Note: the PDK is modified. The flow below ran on IHP SG13G2 with a modified .lib file, in which the cells' delays, pin capacitances and power were randomly rescaled. The results are therefore not those of the original IHP SG13G2. The other PDK files (.lef, .gds, wire RC) are unchanged.

--- src/rtl/banco_regs_pkg.sv ---
// Shared op-code definitions for the banco_regs register bank and its
// combinational operation unit.
package banco_regs_pkg;

  typedef logic [2:0] op_t;

  localparam op_t OP_HOLD  = 3'd0;
  localparam op_t OP_CLEAR = 3'd1;
  localparam op_t OP_LOAD  = 3'd2;
  localparam op_t OP_INC   = 3'd3;
  localparam op_t OP_DEC   = 3'd4;
  localparam op_t OP_SHL   = 3'd5;
  localparam op_t OP_SHR   = 3'd6;
  localparam op_t OP_RSVD  = 3'd7;

endpackage

--- src/rtl/banco_regs_op_unit.sv ---
// Combinational datapath: computes the write-back value and would-be flags
// for one register-level operation.
module reg_op_unit
  import banco_regs_pkg::*;
#(
  parameter int WIDTH = 4
) (
  input  logic [WIDTH-1:0] r,
  input  logic [WIDTH-1:0] barramento,
  input  logic [2:0]       op,
  output logic [WIDTH-1:0] result,
  output logic             zero_n,
  output logic             carry_n,
  output logic             exec
);

  logic [WIDTH:0] sum;

  // NOTE: every output gets a default before the case, so no path through
  // this block leaves a signal unassigned and no latch is inferred.
  always_comb begin
    result  = r;
    carry_n = 1'b0;
    exec    = 1'b1;
    sum     = {1'b0, r} + {{WIDTH{1'b0}}, 1'b1};
    unique case (op_t'(op))
      OP_CLEAR: result = '0;
      OP_LOAD:  result = barramento;
      OP_INC: begin
        result  = sum[WIDTH-1:0];
        carry_n = sum[WIDTH];
      end
      OP_DEC: begin
        result  = r - {{(WIDTH-1){1'b0}}, 1'b1};
        carry_n = (r == '0);
      end
      OP_SHL: begin
        result  = {r[WIDTH-2:0], 1'b0};
        carry_n = r[WIDTH-1];
      end
      OP_SHR: begin
        result  = {1'b0, r[WIDTH-1:1]};
        carry_n = r[0];
      end
      default: exec = 1'b0;
    endcase
    zero_n = (result == '0);
  end

endmodule

--- src/rtl/banco_regs.sv ---
// Parametrised register bank: one read-modify-write op per cycle on a
// selected register, two forwarded registered read ports, zero/carry flags.
module banco_regs
  import banco_regs_pkg::*;
#(
  parameter int WIDTH  = 4,
  parameter int NREGS  = 4,
  localparam int ADDR_W = $clog2(NREGS)
) (
  input  logic              clock,
  input  logic              reset_n,
  input  logic [WIDTH-1:0]  barramento,
  input  logic [2:0]        op,
  input  logic [ADDR_W-1:0] sel_w,
  input  logic [ADDR_W-1:0] sel_a,
  input  logic [ADDR_W-1:0] sel_b,
  output logic [WIDTH-1:0]  a,
  output logic [WIDTH-1:0]  b,
  output logic              zero,
  output logic              carry
);

  localparam logic [ADDR_W:0] NREGS_L = (ADDR_W + 1)'(NREGS);

  logic [WIDTH-1:0] regs [NREGS];
  logic [WIDTH-1:0] r_cur;
  logic [WIDTH-1:0] result;
  logic             zero_n;
  logic             carry_n;
  logic             exec;
  logic             w_ok;
  logic             a_ok;
  logic             b_ok;
  logic             do_write;
  logic [WIDTH-1:0] a_next;
  logic [WIDTH-1:0] b_next;

  assign w_ok     = ({1'b0, sel_w} < NREGS_L);
  assign a_ok     = ({1'b0, sel_a} < NREGS_L);
  assign b_ok     = ({1'b0, sel_b} < NREGS_L);
  assign r_cur    = w_ok ? regs[sel_w] : '0;
  assign do_write = exec && w_ok;

  reg_op_unit #(.WIDTH(WIDTH)) u_op (
    .r          (r_cur),
    .barramento (barramento),
    .op         (op),
    .result     (result),
    .zero_n     (zero_n),
    .carry_n    (carry_n),
    .exec       (exec)
  );

  // Write-first: a port selecting the register being written sees the new value.
  always_comb begin
    a_next = '0;
    b_next = '0;
    if (a_ok) a_next = (do_write && sel_a == sel_w) ? result : regs[sel_a];
    if (b_ok) b_next = (do_write && sel_b == sel_w) ? result : regs[sel_b];
  end

  // NOTE: the bank is a handful of flops, not a RAM macro, so clearing every
  // entry in reset is cheap and gives a defined power-up state.
  always_ff @(posedge clock) begin
    if (!reset_n) begin
      for (int i = 0; i < NREGS; i++) regs[i] <= '0;
    end else if (do_write) begin
      regs[sel_w] <= result;
    end
  end

  // NOTE: state is updated with non-blocking assignments so every flop
  // samples pre-edge values regardless of statement order.
  always_ff @(posedge clock) begin
    if (!reset_n) begin
      a     <= '0;
      b     <= '0;
      zero  <= 1'b0;
      carry <= 1'b0;
    end else begin
      a <= a_next;
      b <= b_next;
      if (do_write) begin
        zero  <= zero_n;
        carry <= carry_n;
      end
    end
  end

endmodule

--- config.mk ---
export PLATFORM = ihp-sg13g2
export DESIGN_NAME = banco_regs
export DESIGN_NICKNAME = d
export VERILOG_FILES = /design/src/rtl/banco_regs_pkg.sv /design/src/rtl/banco_regs_op_unit.sv /design/src/rtl/banco_regs.sv
export SDC_FILE = /design/constraint.sdc
export NUM_CORES = 1
export LEC_CHECK = 0
export ABC_CLOCK_PERIOD_IN_PS = 1100
export BUFFER_PORTS_ARGS = -buffer_cell sg13g2_buf_2
export CAP_MARGIN = 40
export CORE_MARGIN = 20
export CORE_UTILIZATION = 40
export CTS_CLUSTER_SIZE = 5
export DETAILED_ROUTE_END_ITERATION = 10
export LIB_FILES = /design/modified/sg13g2_stdcell_typ_1p20V_25C.lib
export MAX_ROUTING_LAYER = Metal4
export PLACE_DENSITY = 0.66
export SLEW_MARGIN = 20
export SYNTH_ARGS = -nofsm -noshare
export SYNTH_HDL_FRONTEND = slang
export SYNTH_SLANG_ARGS = --single-unit
--- constraint.sdc ---
create_clock -name clock -period 1.1 [get_ports clock]
set_input_delay 0.055 -clock clock [delete_from_list [all_inputs] [get_ports clock]]
set_output_delay 0.055 -clock clock [all_outputs]
set_load 0.03 [all_outputs]
--- ihp-sg13g2_excerpts/config.mk ---
# Excerpt of ihp-sg13g2/config.mk
# A value set with ?= is a default, which the design's own settings replace.
export DONT_USE_CELLS += \
sg13g2_lgcp_1 \
sg13g2_sighold \
sg13g2_slgcp_1 \
sg13g2_dfrbp_2
export IO_PLACER_V ?= Metal2
export IO_PLACER_H ?= Metal3
export CORE_MARGIN ?= 17.5
export PLACE_DENSITY ?= 0.65
export MIN_ROUTING_LAYER    ?= Metal2
export MAX_ROUTING_LAYER    ?= Metal5
--- ihp-sg13g2_excerpts/tech.lef ---
# Excerpt of ihp-sg13g2/lef/sg13g2_tech.lef
LAYER Metal2
  TYPE ROUTING ;
  DIRECTION VERTICAL ;
  PITCH 0.48 ;
  WIDTH 0.20 ;
END Metal2
LAYER Metal3
  TYPE ROUTING ;
  DIRECTION HORIZONTAL ;
  PITCH 0.42 ;
  WIDTH 0.20 ;
END Metal3
LAYER Metal4
  TYPE ROUTING ;
  DIRECTION VERTICAL ;
  PITCH 0.48 ;
  WIDTH 0.20 ;
END Metal4
LAYER Metal5
  TYPE ROUTING ;
  DIRECTION HORIZONTAL ;
  PITCH 0.42 ;
  WIDTH 0.20 ;
END Metal5
# Excerpt of ihp-sg13g2/lef/sg13g2_stdcell.lef
SITE CoreSite
  CLASS CORE ;
  SIZE 0.48 BY 3.78 ;
END CoreSite
--- ihp-sg13g2_excerpts/setRC.tcl ---
# Excerpt of ihp-sg13g2/setRC.tcl
# Resistance in kohm and capacitance in pF, per um of wire. Final timing uses extracted values instead.
set_layer_rc -layer Metal2 -resistance 2.53519E-03 -capacitance 1.69121E-04
set_layer_rc -layer Metal3 -resistance 1.54329E-03 -capacitance 1.82832E-04
set_layer_rc -layer Metal4 -resistance 6.31424E-04 -capacitance 1.66454E-04
set_layer_rc -layer Metal5 -resistance 6.84051E-04 -capacitance 8.57431E-05
set_wire_rc -signal -resistance 2.07259E-03 -capacitance 1.73072E-04
set_wire_rc -clock -resistance 2.48603E-03 -capacitance 1.44812E-04
--- ihp-sg13g2_excerpts/modified/cells.lib ---
/* Modified .lib (not the original IHP SG13G2 values) */
/* An excerpt, not the whole library; the values are the modified ones that the flow read. It holds,
   for a selection of cell families, the type with the most total area after synthesis of run 1. It
   also covers part of the worst setup path after synthesis of run 1. Delay tables are given for
   some arcs of that path, cut to the rows and columns near its slews and loads. Further tables are
   examples, with their first few index points only. Other cells, attributes and tables are omitted.
   */
/* /design/modified/sg13g2_stdcell_typ_1p20V_25C.lib (modified) */
library (sg13g2_stdcell_typ_1p20V_25C) {
  delay_model : table_lookup;
  capacitive_load_unit (1,pf);
  leakage_power_unit : "1pW";
  time_unit : "1ns";
  voltage_unit : "1V";
  input_threshold_pct_fall : 50;
  input_threshold_pct_rise : 50;
  nom_voltage : 1.2;
  output_threshold_pct_fall : 50;
  output_threshold_pct_rise : 50;
  slew_lower_threshold_pct_fall : 20;
  slew_lower_threshold_pct_rise : 20;
  slew_upper_threshold_pct_fall : 80;
  slew_upper_threshold_pct_rise : 80;
  power_lut_template (POWER_7x7ds1) {
    variable_1 : input_transition_time;
    variable_2 : total_output_net_capacitance;
  }
  lu_table_template (TIMING_DELAY_7x7ds1) {
    variable_1 : input_net_transition;
    variable_2 : total_output_net_capacitance;
  }
  power_lut_template (passive_POWER_7x1ds1) {
    variable_1 : input_transition_time;
  }
  cell (sg13g2_a21oi_1) {
    area : 9.072;
    cell_leakage_power : 78.9891;
    pin (Y) {
      direction : "output";
      function : "!((A1*A2)+B1)";
      timing () {
        related_pin : "A1";
        timing_sense : negative_unate;
        timing_type : combinational;
        cell_rise (TIMING_DELAY_7x7ds1) {
          index_1 ("0.0186, 0.0966, 0.174");
          index_2 ("0.001, 0.0234");
          values ( \
            "0.0300225, 0.11437", \
            "0.0464946, 0.135144", \
            "0.0555114, 0.152609" \
          );
        }
      }
    }
    pin (A1) {
      direction : "input";
      capacitance : 0.00286322;
    }
    pin (A2) {
      direction : "input";
      capacitance : 0.00289702;
    }
    pin (B1) {
      direction : "input";
      capacitance : 0.00273438;
    }
  }
  cell (sg13g2_and2_1) {
    area : 9.072;
    cell_leakage_power : 107.336;
    pin (X) {
      direction : "output";
      function : "(A*B)";
      timing () {
        related_pin : "A";
        timing_sense : positive_unate;
        timing_type : combinational;
        cell_rise (TIMING_DELAY_7x7ds1) {
          index_1 ("0.0186, 0.0966, 0.174");
          index_2 ("0.001, 0.0234, 0.039");
          values ( \
            "0.0371266, 0.0756459, 0.10012", \
            "0.0551528, 0.0942172, 0.118648", \
            "0.0669822, 0.106509, 0.131067" \
          );
        }
      }
    }
    pin (A) {
      direction : "input";
      capacitance : 0.0022883;
    }
    pin (B) {
      direction : "input";
      capacitance : 0.00228251;
    }
  }
  cell (sg13g2_buf_4) {
    area : 14.5152;
    cell_leakage_power : 317.113;
    pin (X) {
      direction : "output";
      function : "A";
      timing () {
        related_pin : "A";
        timing_sense : positive_unate;
        timing_type : combinational;
        cell_fall (TIMING_DELAY_7x7ds1) {
          index_1 ("0.0186, 0.0966");
          index_2 ("0.001, 0.0936");
          values ( \
            "0.034969, 0.0709218", \
            "0.0559133, 0.0924308" \
          );
        }
      }
    }
    pin (A) {
      direction : "input";
      capacitance : 0.00336896;
    }
  }
  cell (sg13g2_dfrbpq_1) {
    area : 48.9888;
    cell_leakage_power : 490.095;
    pin (Q) {
      direction : "output";
      function : "IQ";
      timing () {
        related_pin : "CLK";
        timing_sense : non_unate;
        timing_type : rising_edge;
        cell_fall (TIMING_DELAY_7x7ds1) {
          index_1 ("0.0186, 0.0966, 0.174");
          index_2 ("0.001, 0.0234");
          values ( \
            "0.132685, 0.179841", \
            "0.165029, 0.212294", \
            "0.186772, 0.234012" \
          );
        }
      }
    }
    pin (CLK) {
      direction : "input";
      capacitance : 0.00296356;
      internal_power () {
        rise_power (passive_POWER_7x1ds1) {
          index_1 ("0.0186, 0.0966, 0.174");
          values ( \
            "0.0135876, 0.0131124, 0.0131449" \
          );
        }
      }
    }
    pin (D) {
      direction : "input";
      capacitance : 0.00151899;
    }
    pin (RESET_B) {
      direction : "input";
      capacitance : 0.00544273;
    }
    ff (IQ,IQN) {
      clear : "RESET_B'";
      clocked_on : "CLK";
      next_state : "D";
    }
  }
  cell (sg13g2_inv_1) {
    area : 5.4432;
    cell_leakage_power : 42.2121;
    pin (Y) {
      direction : "output";
      function : "!(A)";
      timing () {
        related_pin : "A";
        timing_sense : negative_unate;
        timing_type : combinational;
        cell_rise (TIMING_DELAY_7x7ds1) {
          index_1 ("0.0186, 0.0966");
          index_2 ("0.001, 0.0234, 0.039");
          values ( \
            "0.0180969, 0.0747093, 0.112761", \
            "0.0350534, 0.112094, 0.151661" \
          );
        }
      }
    }
    pin (A) {
      direction : "input";
      capacitance : 0.00223661;
    }
  }
  cell (sg13g2_mux4_1) {
    area : 38.1024;
    cell_leakage_power : 418.478;
    pin (X) {
      direction : "output";
      function : "(A0*(!S0*!S1))+(A1*(S0*!S1))+(A2*(!S0*S1))+(A3*(S0*S1))";
      timing () {
        related_pin : "A2";
        timing_sense : positive_unate;
        timing_type : combinational;
        cell_fall (TIMING_DELAY_7x7ds1) {
          index_1 ("0.0186, 0.0966");
          index_2 ("0.001, 0.0234");
          values ( \
            "0.095135, 0.140522", \
            "0.113024, 0.158418" \
          );
        }
      }
      internal_power () {
        related_pin : "S1";
        rise_power (POWER_7x7ds1) {
          index_1 ("0.0186, 0.0966, 0.174");
          index_2 ("0.001, 0.0234");
          values ( \
            "0.00862631, 0.00897338", \
            "0.00896665, 0.00938703", \
            "0.00928211, 0.00960007" \
          );
        }
      }
    }
    pin (A0) {
      direction : "input";
      capacitance : 0.00230939;
    }
    pin (A1) {
      direction : "input";
      capacitance : 0.00229058;
    }
    pin (A2) {
      direction : "input";
      capacitance : 0.00230827;
    }
    pin (A3) {
      direction : "input";
      capacitance : 0.00235953;
    }
    pin (S0) {
      direction : "input";
      capacitance : 0.00684649;
    }
    pin (S1) {
      direction : "input";
      capacitance : 0.00416498;
    }
  }
  cell (sg13g2_nand2_1) {
    area : 7.2576;
    cell_leakage_power : 50.3723;
    pin (Y) {
      direction : "output";
      function : "!(A*B)";
      internal_power () {
        related_pin : "B";
        rise_power (POWER_7x7ds1) {
          index_1 ("0.0186, 0.0966, 0.174");
          index_2 ("0.001, 0.0234");
          values ( \
            "0.00182224, 0.00196007", \
            "0.00167973, 0.0018329", \
            "0.00178841, 0.00177529" \
          );
        }
      }
    }
    pin (A) {
      direction : "input";
      capacitance : 0.0034054;
    }
    pin (B) {
      direction : "input";
      capacitance : 0.00351418;
    }
  }
  cell (sg13g2_nand4_1) {
    area : 10.8864;
    pin (Y) {
      direction : "output";
      function : "!(A*B*C*D)";
      timing () {
        related_pin : "C";
        timing_sense : negative_unate;
        timing_type : combinational;
        cell_fall (TIMING_DELAY_7x7ds1) {
          index_1 ("0.0186, 0.0966");
          index_2 ("0.001, 0.0234");
          values ( \
            "0.0593923, 0.192835", \
            "0.07863, 0.215327" \
          );
        }
      }
    }
    pin (A) {
      direction : "input";
      capacitance : 0.00338782;
    }
    pin (B) {
      direction : "input";
      capacitance : 0.0035522;
    }
    pin (C) {
      direction : "input";
      capacitance : 0.0035743;
    }
    pin (D) {
      direction : "input";
      capacitance : 0.00353922;
    }
  }
  cell (sg13g2_nor2_1) {
    area : 7.2576;
    cell_leakage_power : 72.9727;
    pin (Y) {
      direction : "output";
      function : "!(A+B)";
    }
    pin (A) {
      direction : "input";
      capacitance : 0.0026758;
    }
    pin (B) {
      direction : "input";
      capacitance : 0.00256877;
    }
  }
  cell (sg13g2_nor3_2) {
    area : 16.3296;
    pin (Y) {
      direction : "output";
      function : "!(A+B+C)";
      timing () {
        related_pin : "A";
        timing_sense : negative_unate;
        timing_type : combinational;
        cell_rise (TIMING_DELAY_7x7ds1) {
          index_1 ("0.0186, 0.0966");
          index_2 ("0.001, 0.0468");
          values ( \
            "0.064933, 0.255297", \
            "0.0882481, 0.28074" \
          );
        }
      }
    }
    pin (A) {
      direction : "input";
      capacitance : 0.00506853;
    }
    pin (B) {
      direction : "input";
      capacitance : 0.00506158;
    }
    pin (C) {
      direction : "input";
      capacitance : 0.00490323;
    }
  }
  cell (sg13g2_o21ai_1) {
    area : 9.072;
    cell_leakage_power : 75.984;
    pin (Y) {
      direction : "output";
      function : "!((A1+A2)*B1)";
      timing () {
        related_pin : "A2";
        timing_sense : negative_unate;
        timing_type : combinational;
        cell_rise (TIMING_DELAY_7x7ds1) {
          index_1 ("0.0186, 0.0966");
          index_2 ("0.001, 0.0234");
          values ( \
            "0.0304116, 0.112509", \
            "0.0457066, 0.131036" \
          );
        }
      }
    }
    pin (A1) {
      direction : "input";
      capacitance : 0.00286582;
    }
    pin (A2) {
      direction : "input";
      capacitance : 0.00283951;
    }
    pin (B1) {
      direction : "input";
      capacitance : 0.00272819;
    }
  }
  cell (sg13g2_or2_1) {
    area : 9.072;
    cell_leakage_power : 79.2775;
    pin (X) {
      direction : "output";
      function : "(A+B)";
    }
    pin (A) {
      direction : "input";
      capacitance : 0.00192563;
    }
    pin (B) {
      direction : "input";
      capacitance : 0.00179175;
    }
  }
  cell (sg13g2_or4_1) {
    area : 14.5152;
    pin (X) {
      direction : "output";
      function : "(A+B+C+D)";
      timing () {
        related_pin : "A";
        timing_sense : positive_unate;
        timing_type : combinational;
        cell_fall (TIMING_DELAY_7x7ds1) {
          index_1 ("0.0186, 0.0966, 0.174");
          index_2 ("0.001, 0.0234, 0.039");
          values ( \
            "0.15465, 0.226832, 0.260915", \
            "0.176383, 0.248548, 0.283228", \
            "0.192061, 0.264746, 0.299133" \
          );
        }
      }
    }
    pin (A) {
      direction : "input";
      capacitance : 0.00201852;
    }
    pin (B) {
      direction : "input";
      capacitance : 0.00194778;
    }
    pin (C) {
      direction : "input";
      capacitance : 0.00192222;
    }
    pin (D) {
      direction : "input";
      capacitance : 0.00185819;
    }
  }
  cell (sg13g2_tiehi) {
    area : 7.2576;
    cell_leakage_power : 40.6463;
    pin (L_HI) {
      direction : "output";
      function : "1";
    }
  }
  cell (sg13g2_xnor2_1) {
    area : 14.5152;
    cell_leakage_power : 163.604;
    pin (Y) {
      direction : "output";
      function : "!(A^B)";
      timing () {
        related_pin : "A";
        timing_sense : non_unate;
        timing_type : combinational;
        cell_rise (TIMING_DELAY_7x7ds1) {
          index_1 ("0.0186, 0.0966");
          index_2 ("0.001, 0.0234, 0.039");
          values ( \
            "0.0271981, 0.0932075, 0.138174", \
            "0.0409689, 0.109291, 0.15444" \
          );
        }
      }
    }
    pin (A) {
      direction : "input";
      capacitance : 0.00657749;
    }
    pin (B) {
      direction : "input";
      capacitance : 0.00595332;
    }
  }
}
# results with the modified .lib
# Cells and area after synthesis of run 1, for the excerpt's cell types
# synth_cell_usage
lib_cell,n,area_um2
dfrbpq_1,26,1273.7
mux4_1,12,457.2
nand2_1,32,232.2
o21ai_1,24,217.7
a21oi_1,22,199.6
buf_4,7,101.6
nor2_1,10,72.6
xnor2_1,4,58.1
nand4_1,5,54.4
inv_1,9,49.0
and2_1,4,36.3
nor3_2,2,32.7
or2_1,2,18.1
or4_1,1,14.5
tiehi,1,7.3
other types (16),79,830.8
all cells,240,3655.9

# Worst setup path after synthesis of run 1, arc by arc
# OpenSTA, ideal clock, no wires.
# synth_path_start
path_kind,register -> register
launch_clk_at_ns,0.0000
# synth_path_arcs
lib_cell,pins,edges,input_transition_ns,fanout,load_cap_pF,cell_delay_ns,t_out_ns
dfrbpq_1,CLK -> Q,rise -> fall,0.0000,7,0.0186,0.1620,0.1620
mux4_1,A2 -> X,fall -> fall,0.0559,1,0.0032,0.1082,0.2702
buf_4,A -> X,fall -> fall,0.0220,8,0.0261,0.0456,0.3159
nor3_2,A -> Y,fall -> rise,0.0194,2,0.0074,0.0916,0.4075
nand2_1,B -> Y,rise -> fall,0.0811,1,0.0034,0.0494,0.4569
nand4_1,D -> Y,fall -> rise,0.0290,1,0.0037,0.0350,0.4919
nand4_1,C -> Y,rise -> fall,0.0323,6,0.0171,0.1592,0.6512
or4_1,A -> X,fall -> fall,0.1646,1,0.0027,0.1956,0.8468
o21ai_1,A2 -> Y,fall -> rise,0.0353,1,0.0015,0.0356,0.8823
# synth_path_end
t_arrival_ns,0.8823
required_time_ns,0.9963
slack_ns,0.1140

# results with the modified .lib
==> results of run 1 <==
final timing paths:
path / from / end / slack, ns / cells past startpoint
min: reset_n / zero / 0.08 / 3
min reg2reg: zero / zero / 0.22 / 2
max: regs[2][1] / regs[2][3] / 0.11 / 9
max reg2reg: regs[2][1] / regs[2][3] / 0.11 / 9
sequential cells by signal, summed over array words and instances, names as in the netlist:
register,flops
a,4
b,4
carry,1
regs,16
zero,1
per-layer routing:
layer | global-route usage | share of wire
Metal5 | - | 0
Metal4 | 0 | 0.025
Metal3 | 0.0908 | 0.45
Metal2 | 0.141 | 0.53
area by class of cell:
| type | instances | area [um^2] |
|---|---|---|
| Multi-Input combinational cell | 186 | 2130 |
| Inverter | 9 | 49.0 |
| Clock buffer | 7 | 102 |
| Tie cell | 26 | 189 |
| Fill cell | 543 | 4460 |
| Sequential cell | 26 | 1270 |
| Timing Repair Buffer | 52 | 421 |
stage by stage:
step,utilization,hold slack (ns)
detailed placement,0.470,0.193
global placement,0.470,0.197
finish,0.483,0.0825
CTS,0.482,0.0797
global route,0.483,0.0910
floorplan,-,0.173
layout by cell type, fill, tap and decap left out, types with 12 or more instances in the layout:
master    count
nand3_1      16
tiehi        26
mux4_1       12
buf_2        24
dfrbpq_1     26
buf_1        28
a21oi_1      22
nand2b_1     16
o21ai_1      24
nand2_1      32
synth_stat cells:
master    count  area (um^2)
xnor2_1       4         58.1
nand4_1       5         54.4
and2_1        4         36.3
dfrbpq_1     26         1270
a21oi_1      22          200
tiehi         1         7.26
a221oi_1      3         43.5
or4_1         1         14.5
o21ai_1      24          218
a21o_1        3         38.1
buf_4         7          102
or3_1         1         12.7
xor2_1        1         14.5
or2_1         2         18.1
nand2_1      32          232
nand2b_1     16          145
buf_8         1         23.6
nor2b_1       8         72.6
and3_1        2         25.4
nand3_1      16          145
nor4_1        1         10.9
mux2_1        5         90.7
buf_1         9         65.3
nand3b_1      5         63.5
a22oi_1       4         43.4
nor3_1        3         27.2
inv_1         9         49.0
nor2_1       10         72.6
nor3_2        2         32.7
mux4_1       12          457
buf_2         1         9.07
logic make-up after synthesis:
kind of cell           count (synthesis)  share of synthesized area
AO/OA/AOI/OAI                         56                      0.148
XOR/XNOR                               5                     0.0199
buffers and inverters                 27                     0.0680
flip-flops                            26                      0.348
multiplexers                          17                      0.150
other                                  1                    0.00199
AND/OR/NAND/NOR                      108                      0.264
power by group through the flow:
stage / clock (mW) / sequential, mW / combinational (mW)
global route: 0.553 / 1.66 / 0.431
CTS: 0.527 / 1.66 / 0.391
global placement: 0 / 1.67 / 0.390
floorplan: 0 / 1.69 / 0.275
detailed placement: 0 / 1.67 / 0.390
finish: 0.508 / 1.66 / 0.396
critical path: cells and delay by family (launching register included):
family	cells	cell delay, ns
AO/OA/AOI/OAI	1	0.04
buffers and inverters	3	0.16
AND/OR/NAND/NOR	4	0.35
multiplexers	1	0.17
flip-flops	1	0.15
==> flow_summary.json, run 1 <==
{
  "metal3_length_um": 3260,
  "crit_top_cell": "buf_1",
  "final_area_um2": 4160,
  "cts_setup_buffers": 0,
  "drv_cap": 0,
  "place_congestion": 0.596,
  "clockRootBuffer": "buf_4",
  "wl_um": 7280,
  "clock_latency_ns": 0.10,
  "taps": 0,
  "setup-violations-final": 0,
  "htreeDepth": 2,
  "maxSlewViolCount": 0,
  "finalCriticalPeriod_ns": 0.988,
  "synthCells": 240,
  "dp_slack_ns": 0.0694,
  "drive_gt1_frac": 0.108,
  "drv_fanout": 0,
  "syn_avg_cell_area_um2": 15.2,
  "wl_metal2_um": 3840,
  "grt_pass1_vias": 1862,
  "tns_ns": 0,
  "path_cells": "mux4_1 -> nor3_2 -> nand2b_1 -> or2_1 -> nand4_1 -> buf_1 -> buf_1 -> inv_1 -> o21ai_1",
  "numCtsBuffers": 5,
  "clk_pin_slew_ns": 0.03,
  "netlist_area_um2": 3660,
  "first_iter_violations": 106,
  "startpoint_type": "flop",
  "yosysWarningCount": 1,
  "yosysSeqAreaShare": 0.348,
  "cts.path.max_buffers": 2,
  "placed_area_um2": 4050,
  "status": "complete, no violations",
  "dieArea_um2": 18400,
  "relSlewSlack": 0.853,
  "ios": 25,
  "p_sw_frac": 0.172,
  "layout_worst_path_cycle_share": 0.898,
  "post-dp-hpwl_um": 5800,
  "fin_ws_ns": 0.112,
  "nNetsFinal": 321,
  "fin_cells": 306,
  "power.density_nw_per_um2": 615,
  "wl_per_cell_um": 23.8,
  "core-area_um2": 8620,
  "syn2layout_area_growth_pct": 13.8,
  "finalHoldViolCount": 0,
  "fp.dieH_um": 136,
  "power_frac_comb": 0.155,
  "power_switching_mw": 0.441,
  "rsz0062_at_grt": "false",
  "vias": 1861,
  "irDropWorstVdd_v": 0.0103,
  "total_power_mw": 2.56,
  "overflow": 0,
  "p_leak_nw": 209,
  "vias_per_cell": 6.08,
  "endpoint_kind": "flop",
  "diodes": 0,
  "hp-class": "in -> reg",
  "max_freq_ghz": 1.01,
  "port_buffers": 24,
  "cellInternalPower_mw": 2.12,
  "clock_skew_ns": 0.00229,
  "die-width_um": 136,
  "std_cell_rows": 24,
  "grt.total_usage": 0.0785,
  "crit_fanout": 8,
  "dp_cells": 298,
  "cp_data_arrival_time_ns": 0.98,
  "antenna_left": 0,
  "slowest_delay_ns": 0.17,
  "seqPwrFrac": 0.647,
  "drc": 0,
  "worst-setup-path-type": "reg -> reg",
  "grt_pass1_wl_um": 11500,
  "synth_cell_types": 31,
  "grt_start_max_net_pins": 9,
  "wl_metal4_um": 183,
  "cts_resized": 0,
  "synth_seq_cells": 26,
  "power_frac_clock": 0.198,
  "drt_first_pass_iters": 4,
  "tightestPinTransition_ns": 0.368,
  "cts.sink_count": 26,
  "antenna_found_initial": 0,
  "cts_tree": "done",
  "start_util": 0.424,
  "ctsHoldBuffers": 0,
  "worstPathRequired_ns": 1.10,
  "cpMaxStageDelayCell": "mux4_1"
}
Note: power is estimated with default switching activity, not from simulation.
==> run 2, diff against run 1 <==
--- a/config.mk
+++ b/config.mk
@@ -8,6 +8,7 @@
 export ABC_CLOCK_PERIOD_IN_PS = 1100
 export BUFFER_PORTS_ARGS = -buffer_cell sg13g2_buf_2
 export CAP_MARGIN = 40
+export CORE_ASPECT_RATIO = 1.2
 export CORE_MARGIN = 20
 export CORE_UTILIZATION = 40
 export CTS_CLUSTER_SIZE = 5
# results with the modified .lib
==> run 2 against run 1 <==
Against the previous run: combinational power fell by 2%; register-to-register slack barely moved; critical endpoint is now zero; clock skew rose by 0.0022 ns; largest cell class unchanged.
==> flow_summary.json, run 2 (synthesis gave the netlist of run 1 again) <==
{
  "grt_pass1_vias": 1829,
  "antenna_found_initial": 0,
  "drc": 0,
  "fin_cells": 302,
  "setup-violations-final": 0,
  "grt.total_usage": 0.0760,
  "multi_input_area_um2": 2130,
  "wl_um": 7230,
  "relSlewSlack": 0.863,
  "finalHoldViolCount": 0,
  "finalCriticalPeriod_ns": 0.990,
  "antenna_left": 0,
  "wl_metal4_um": 116,
  "clk_pin_slew_ns": 0.03,
  "maxSlewViolCount": 0,
  "clock_latency_ns": 0.11,
  "dieArea_um2": 18400,
  "core-area_um2": 8540,
  "largest_reg_flops": 16,
  "wl_metal2_um": 4040,
  "tightestPinTransition_ns": 0.342,
  "diodes": 0,
  "overflow": 0,
  "wl_per_cell_um": 23.9,
  "cts_tree": "done",
  "reg2reg_depth": 7,
  "cts.path.max_buffers": 2,
  "vias_per_cell": 6.18,
  "cp_data_arrival_time_ns": 1.00,
  "top_regs": "regs x16, a x4, b x4",
  "syn2layout_area_growth_pct": 13.0,
  "drive_gt1_frac": 0.109,
  "r2r-start": "regs[2][0]",
  "total_power_mw": 2.56,
  "cp-startpoint": "regs[2][0]",
  "rsz0062_at_grt": "false",
  "nNetsFinal": 317,
  "place_congestion": 0.590,
  "max_freq_ghz": 1.01,
  "std_cell_rows": 26,
  "clock_skew_ns": 0.00453,
  "hp-class": "in -> reg",
  "cts.sink_count": 26,
  "cts_setup_buffers": 0,
  "irDropWorstVdd_v": 0.00658,
  "largest_register": "regs",
  "vias": 1867,
  "p_leak_nw": 205,
  "ctsHoldBuffers": 0,
  "worstPathRequired_ns": 1.11,
  "die-width_um": 127,
  "metal3_length_um": 3070,
  "cts_resized": 0,
  "startpoint_type": "flop",
  "ios": 25,
  "clockRootBuffer": "buf_4",
  "crit_fanout": 7,
  "power.density_nw_per_um2": 619,
  "drv_fanout": 0,
  "n_fill_cell": 549,
  "hold_path_depth": 3,
  "status": "complete, no violations",
  "htreeDepth": 2,
  "post-dp-hpwl_um": 5710,
  "min_from": "reset_n",
  "endpoint_kind": "flop",
  "worst-setup-path-type": "reg -> reg",
  "regArea_um2": 1270,
  "fp.dieH_um": 145,
  "final_common_cell": "nand2_1",
  "numCtsBuffers": 5,
  "taps": 0,
  "drv_cap": 0,
  "start_util": 0.428,
  "dp_cells": 295,
  "drt_first_pass_iters": 4,
  "tns_ns": 0,
  "port_buffers": 24,
  "grt_pass1_wl_um": 11500,
  "layout_worst_path_cycle_share": 0.900,
  "mostFrequentLayoutCells": "nand2_1, dfrbpq_1, tiehi",
  "reg2reg_slack_ns": 0.11,
  "first_iter_violations": 113,
  "grt_start_max_net_pins": 9
}
-- run 2: final timing paths --
check / to
max: zero
max reg2reg: zero
min: regs[2][3]
min reg2reg: zero
-- run 2: metrics by stage --
stage                util  hold WS, ns  setup WS, ns  area (um^2)
floorplan               -        0.173         0.114         3840
global placement    0.472        0.194         0.136         4030
detailed placement  0.472        0.192         0.125         4030
CTS                 0.484       0.0766         0.122         4130
global route        0.484       0.0750        0.0290         4130
finish              0.484       0.0767         0.110         4130
-- run 2: layer usage --
metal / part of all wire / vias up / global-route usage
Metal2: 0.56 / 855 / 0.141
Metal3: 0.43 / 26 / 0.0848
Metal5: 0 / - / -
Metal4: 0.016 / 0 / 0
Metal1: - / 986 / -
-- run 2: area by class of cell --
| cell class | count | area share |
|---|---|---|
| clock buffer | 7 | 0.0246 |
| inverter | 9 | 0.0119 |
| multi-input combinational | 186 | 0.515 |
| tie | 26 | 0.0457 |
| timing repair buffer | 48 | 0.0949 |
| sequential | 26 | 0.308 |
-- run 2: where the power goes --
| group | internal (mW) | switching, mW | total (mW) |
|---|---|---|---|
| Sequential | 1.64 | 0.0199 | 1.66 |
| Clock | 0.288 | 0.221 | 0.510 |
| Combinational | 0.184 | 0.202 | 0.387 |
| Total | 2.12 | 0.443 | 2.56 |
-- run 2: critical path: stages, from the launching register on --
cell,delay (ns)
dfrbpq_1,0.20
mux4_1,0.17
nor3_2,0.11
nand2_1,0.05
nand4_1,0.04
nand4_1,0.09
or4_1,0.18
o21ai_1,0.04
==> run 3, diff against run 2 <==
--- a/config.mk
+++ b/config.mk
@@ -5,6 +5,7 @@
 export SDC_FILE = /design/constraint.sdc
 export NUM_CORES = 1
 export LEC_CHECK = 0
+export ABC_AREA = 1
 export ABC_CLOCK_PERIOD_IN_PS = 1100
 export BUFFER_PORTS_ARGS = -buffer_cell sg13g2_buf_2
 export CAP_MARGIN = 40
@@ -15,7 +16,7 @@
 export DETAILED_ROUTE_END_ITERATION = 10
 export LIB_FILES = /design/modified/sg13g2_stdcell_typ_1p20V_25C.lib
 export MAX_ROUTING_LAYER = Metal4
-export PLACE_DENSITY = 0.66
+export PLACE_DENSITY = 0.67
 export SLEW_MARGIN = 20
 export SYNTH_ARGS = -nofsm -noshare
 export SYNTH_HDL_FRONTEND = slang
# results with the modified .lib
==> run 3 against run 2 <==
Against the previous run: final cell count grew 8.9%; die area down 5.1%; total power decreased by 0.66%; synthesized cell count increased by 13%; sequential power hardly changed; critical path type unchanged; critical endpoint is now b[1]; highest routed layer unchanged.
==> flow_summary.json, run 3 <==
{
  "first_iter_violations": 127,
  "core-area_um2": 7890,
  "seqPwrFrac": 0.662,
  "p_leak_nw": 186,
  "grt_pass1_wl_um": 11000,
  "grt.total_usage": 0.0775,
  "taps": 0,
  "worstPathRequired_ns": 1.11,
  "hp-class": "in -> reg",
  "startpoint_type": "flop",
  "ios": 25,
  "clock_latency_ns": 0.10,
  "relSlewSlack": 0.895,
  "cts_setup_buffers": 0,
  "rsz0062_at_grt": "false",
  "worst-setup-path-type": "reg -> reg",
  "yosys.area.top_type": "dfrbpq_1",
  "power_switching_mw": 0.471,
  "cts_resized": 0,
  "cellInternalPower_mw": 2.07,
  "max_freq_ghz": 1.10,
  "finalCriticalPeriod_ns": 0.913,
  "cpMaxStageDelayCell": "dfrbpq_1",
  "die-width_um": 124,
  "mostFrequentLayoutCells": "o21ai_1, nand2_1, inv_1",
  "tightestPinTransition_ns": 0.262,
  "fin_ws_ns": 0.187,
  "htreeDepth": 2,
  "total_power_mw": 2.54,
  "synth_cell_types": 26,
  "largest_register": "regs",
  "final_area_um2": 3870,
  "crit_fanout": 5,
  "grt_pass1_vias": 1874,
  "power_frac_comb": 0.142,
  "place_congestion": 0.610,
  "finalHoldViolCount": 0,
  "power_frac_clock": 0.196,
  "wl_um": 7010,
  "antenna_found_initial": 0,
  "wl_metal2_um": 3450,
  "layout_worst_path_cycle_share": 0.830,
  "wl_per_cell_um": 21.3,
  "maxSlewViolCount": 0,
  "drive_gt1_frac": 0.158,
  "netlist_area_um2": 3390,
  "path_cells": "inv_1 -> nor2_2 -> o21ai_1 -> nand2_2 -> nand2_1 -> a21oi_1 -> nand2_2 -> nand2_1 -> o21ai_1 -> and2_1",
  "irDropWorstVdd_v": 0.00591,
  "final_core_util": 0.491,
  "synth_seq_cells": 26,
  "syn2layout_area_growth_pct": 14.2,
  "synthTopCellsByArea": "dfrbpq_1, o21ai_1, nand2_1",
  "critical_path_buf_inv_count": 1,
  "crit_family": "simple AND/OR/NAND/NOR gates",
  "yosysMostFrequentCell": "o21ai_1",
  "status": "complete, no violations",
  "slowest_delay_ns": 0.16,
  "grt_start_max_net_pins": 9,
  "start_util": 0.430,
  "synthCells": 270,
  "final_common_cell": "o21ai_1",
  "endpoint_kind": "flop",
  "yosysSeqAreaShare": 0.376,
  "overflow": 0,
  "n_fill_cell": 510,
  "nNetsFinal": 344,
  "ctsHoldBuffers": 0,
  "ys.flop_type": "dfrbpq_1",
  "vias": 1933,
  "cts_tree": "done",
  "top_regs": "regs x16, a x4, b x4",
  "cts.sink_count": 26,
  "drv_cap": 0,
  "port_buffers": 24,
  "syn_avg_cell_area_um2": 12.6,
  "antenna_left": 0,
  "netlist_top_cells_count": "o21ai_1, nand2_1, inv_1",
  "drc": 0,
  "wl_metal4_um": 441,
  "setup-violations-final": 0,
  "clockRootBuffer": "buf_4",
  "p_sw_frac": 0.185,
  "yosysWarningCount": 1,
  "fp.dieH_um": 141,
  "largest_reg_flops": 16,
  "drt_first_pass_iters": 4,
  "synth_top_area_frac": 0.376,
  "tns_ns": 0,
  "dp_slack_ns": 0.142,
  "dieArea_um2": 17500,
  "metal3_length_um": 3120,
  "cp_data_arrival_time_ns": 0.92,
  "std_cell_rows": 25,
  "numCtsBuffers": 5,
  "clk_pin_slew_ns": 0.03,
  "post-dp-hpwl_um": 5860,
  "power.density_nw_per_um2": 657,
  "drv_fanout": 0,
  "diodes": 0,
  "vias_per_cell": 5.88,
  "clock_skew_ns": 0.00234,
  "cts.path.max_buffers": 2,
  "placed_area_um2": 3770
}
run 3: final timing paths:
path	start	to	slack, ns	depth (start not counted)
setup / recovery	regs[0][0]	b[1]	0.19	10
hold / removal	reset_n	carry	0.10	3
setup reg to reg	regs[0][0]	b[1]	0.19	10
hold reg to reg	regs[3][3]	regs[3][3]	0.22	2
run 3: cell type report:
class	instances	area (um^2)	area share
sequential	26	1270	0.329
multi-input combinational	196	1770	0.456
clock buffer	7	102	0.0262
timing repair buffer	36	305	0.0787
inverter	38	238	0.0614
tie	26	189	0.0487
run 3: logic make-up (layout without fill, tap and decap cells):
| family | Yosys count | count (layout) | synth area share |
|---|---|---|---|
| other | 1 | 26 | 0.00214 |
| and+or+nand+nor | 81 | 81 | 0.198 |
| buffers and inverters | 47 | 81 | 0.102 |
| AOI/OAI and AO/OA | 110 | 110 | 0.301 |
| xor gates and xnor gates | 5 | 5 | 0.0214 |
| DFF | 26 | 26 | 0.376 |
run 3: power by group through the flow:
stage               Clock (mW)  Sequential, mW  Combinational, mW
floorplan                    0            1.71              0.234
global placement             0            1.70              0.355
detailed placement           0            1.70              0.358
CTS                      0.522            1.68              0.359
global route             0.556            1.69              0.402
finish                   0.498            1.68              0.360
run 3: per-stage QoR:
step	hold WS, ns	std cells
after CTS	0.0945	329
after global placement	0.208	322
after detailed placement	0.210	322
after global routing	0.102	329
after floorplan	0.160	295
final	0.100	329
run 3: metal layers:
layer	part of all wire	vias to the layer above	track usage
Metal1	-	1012	-
Metal2	0.49	850	0.139
Metal3	0.45	71	0.0892
Metal4	0.063	0	0
Metal5	0	-	-
run 3: tightest hold or removal path: cells and delay by family:
kind / cells / cell delay, ns
AO/OA/AOI/OAI: 1 / 0.02
buffers and inverters: 2 / 0.10
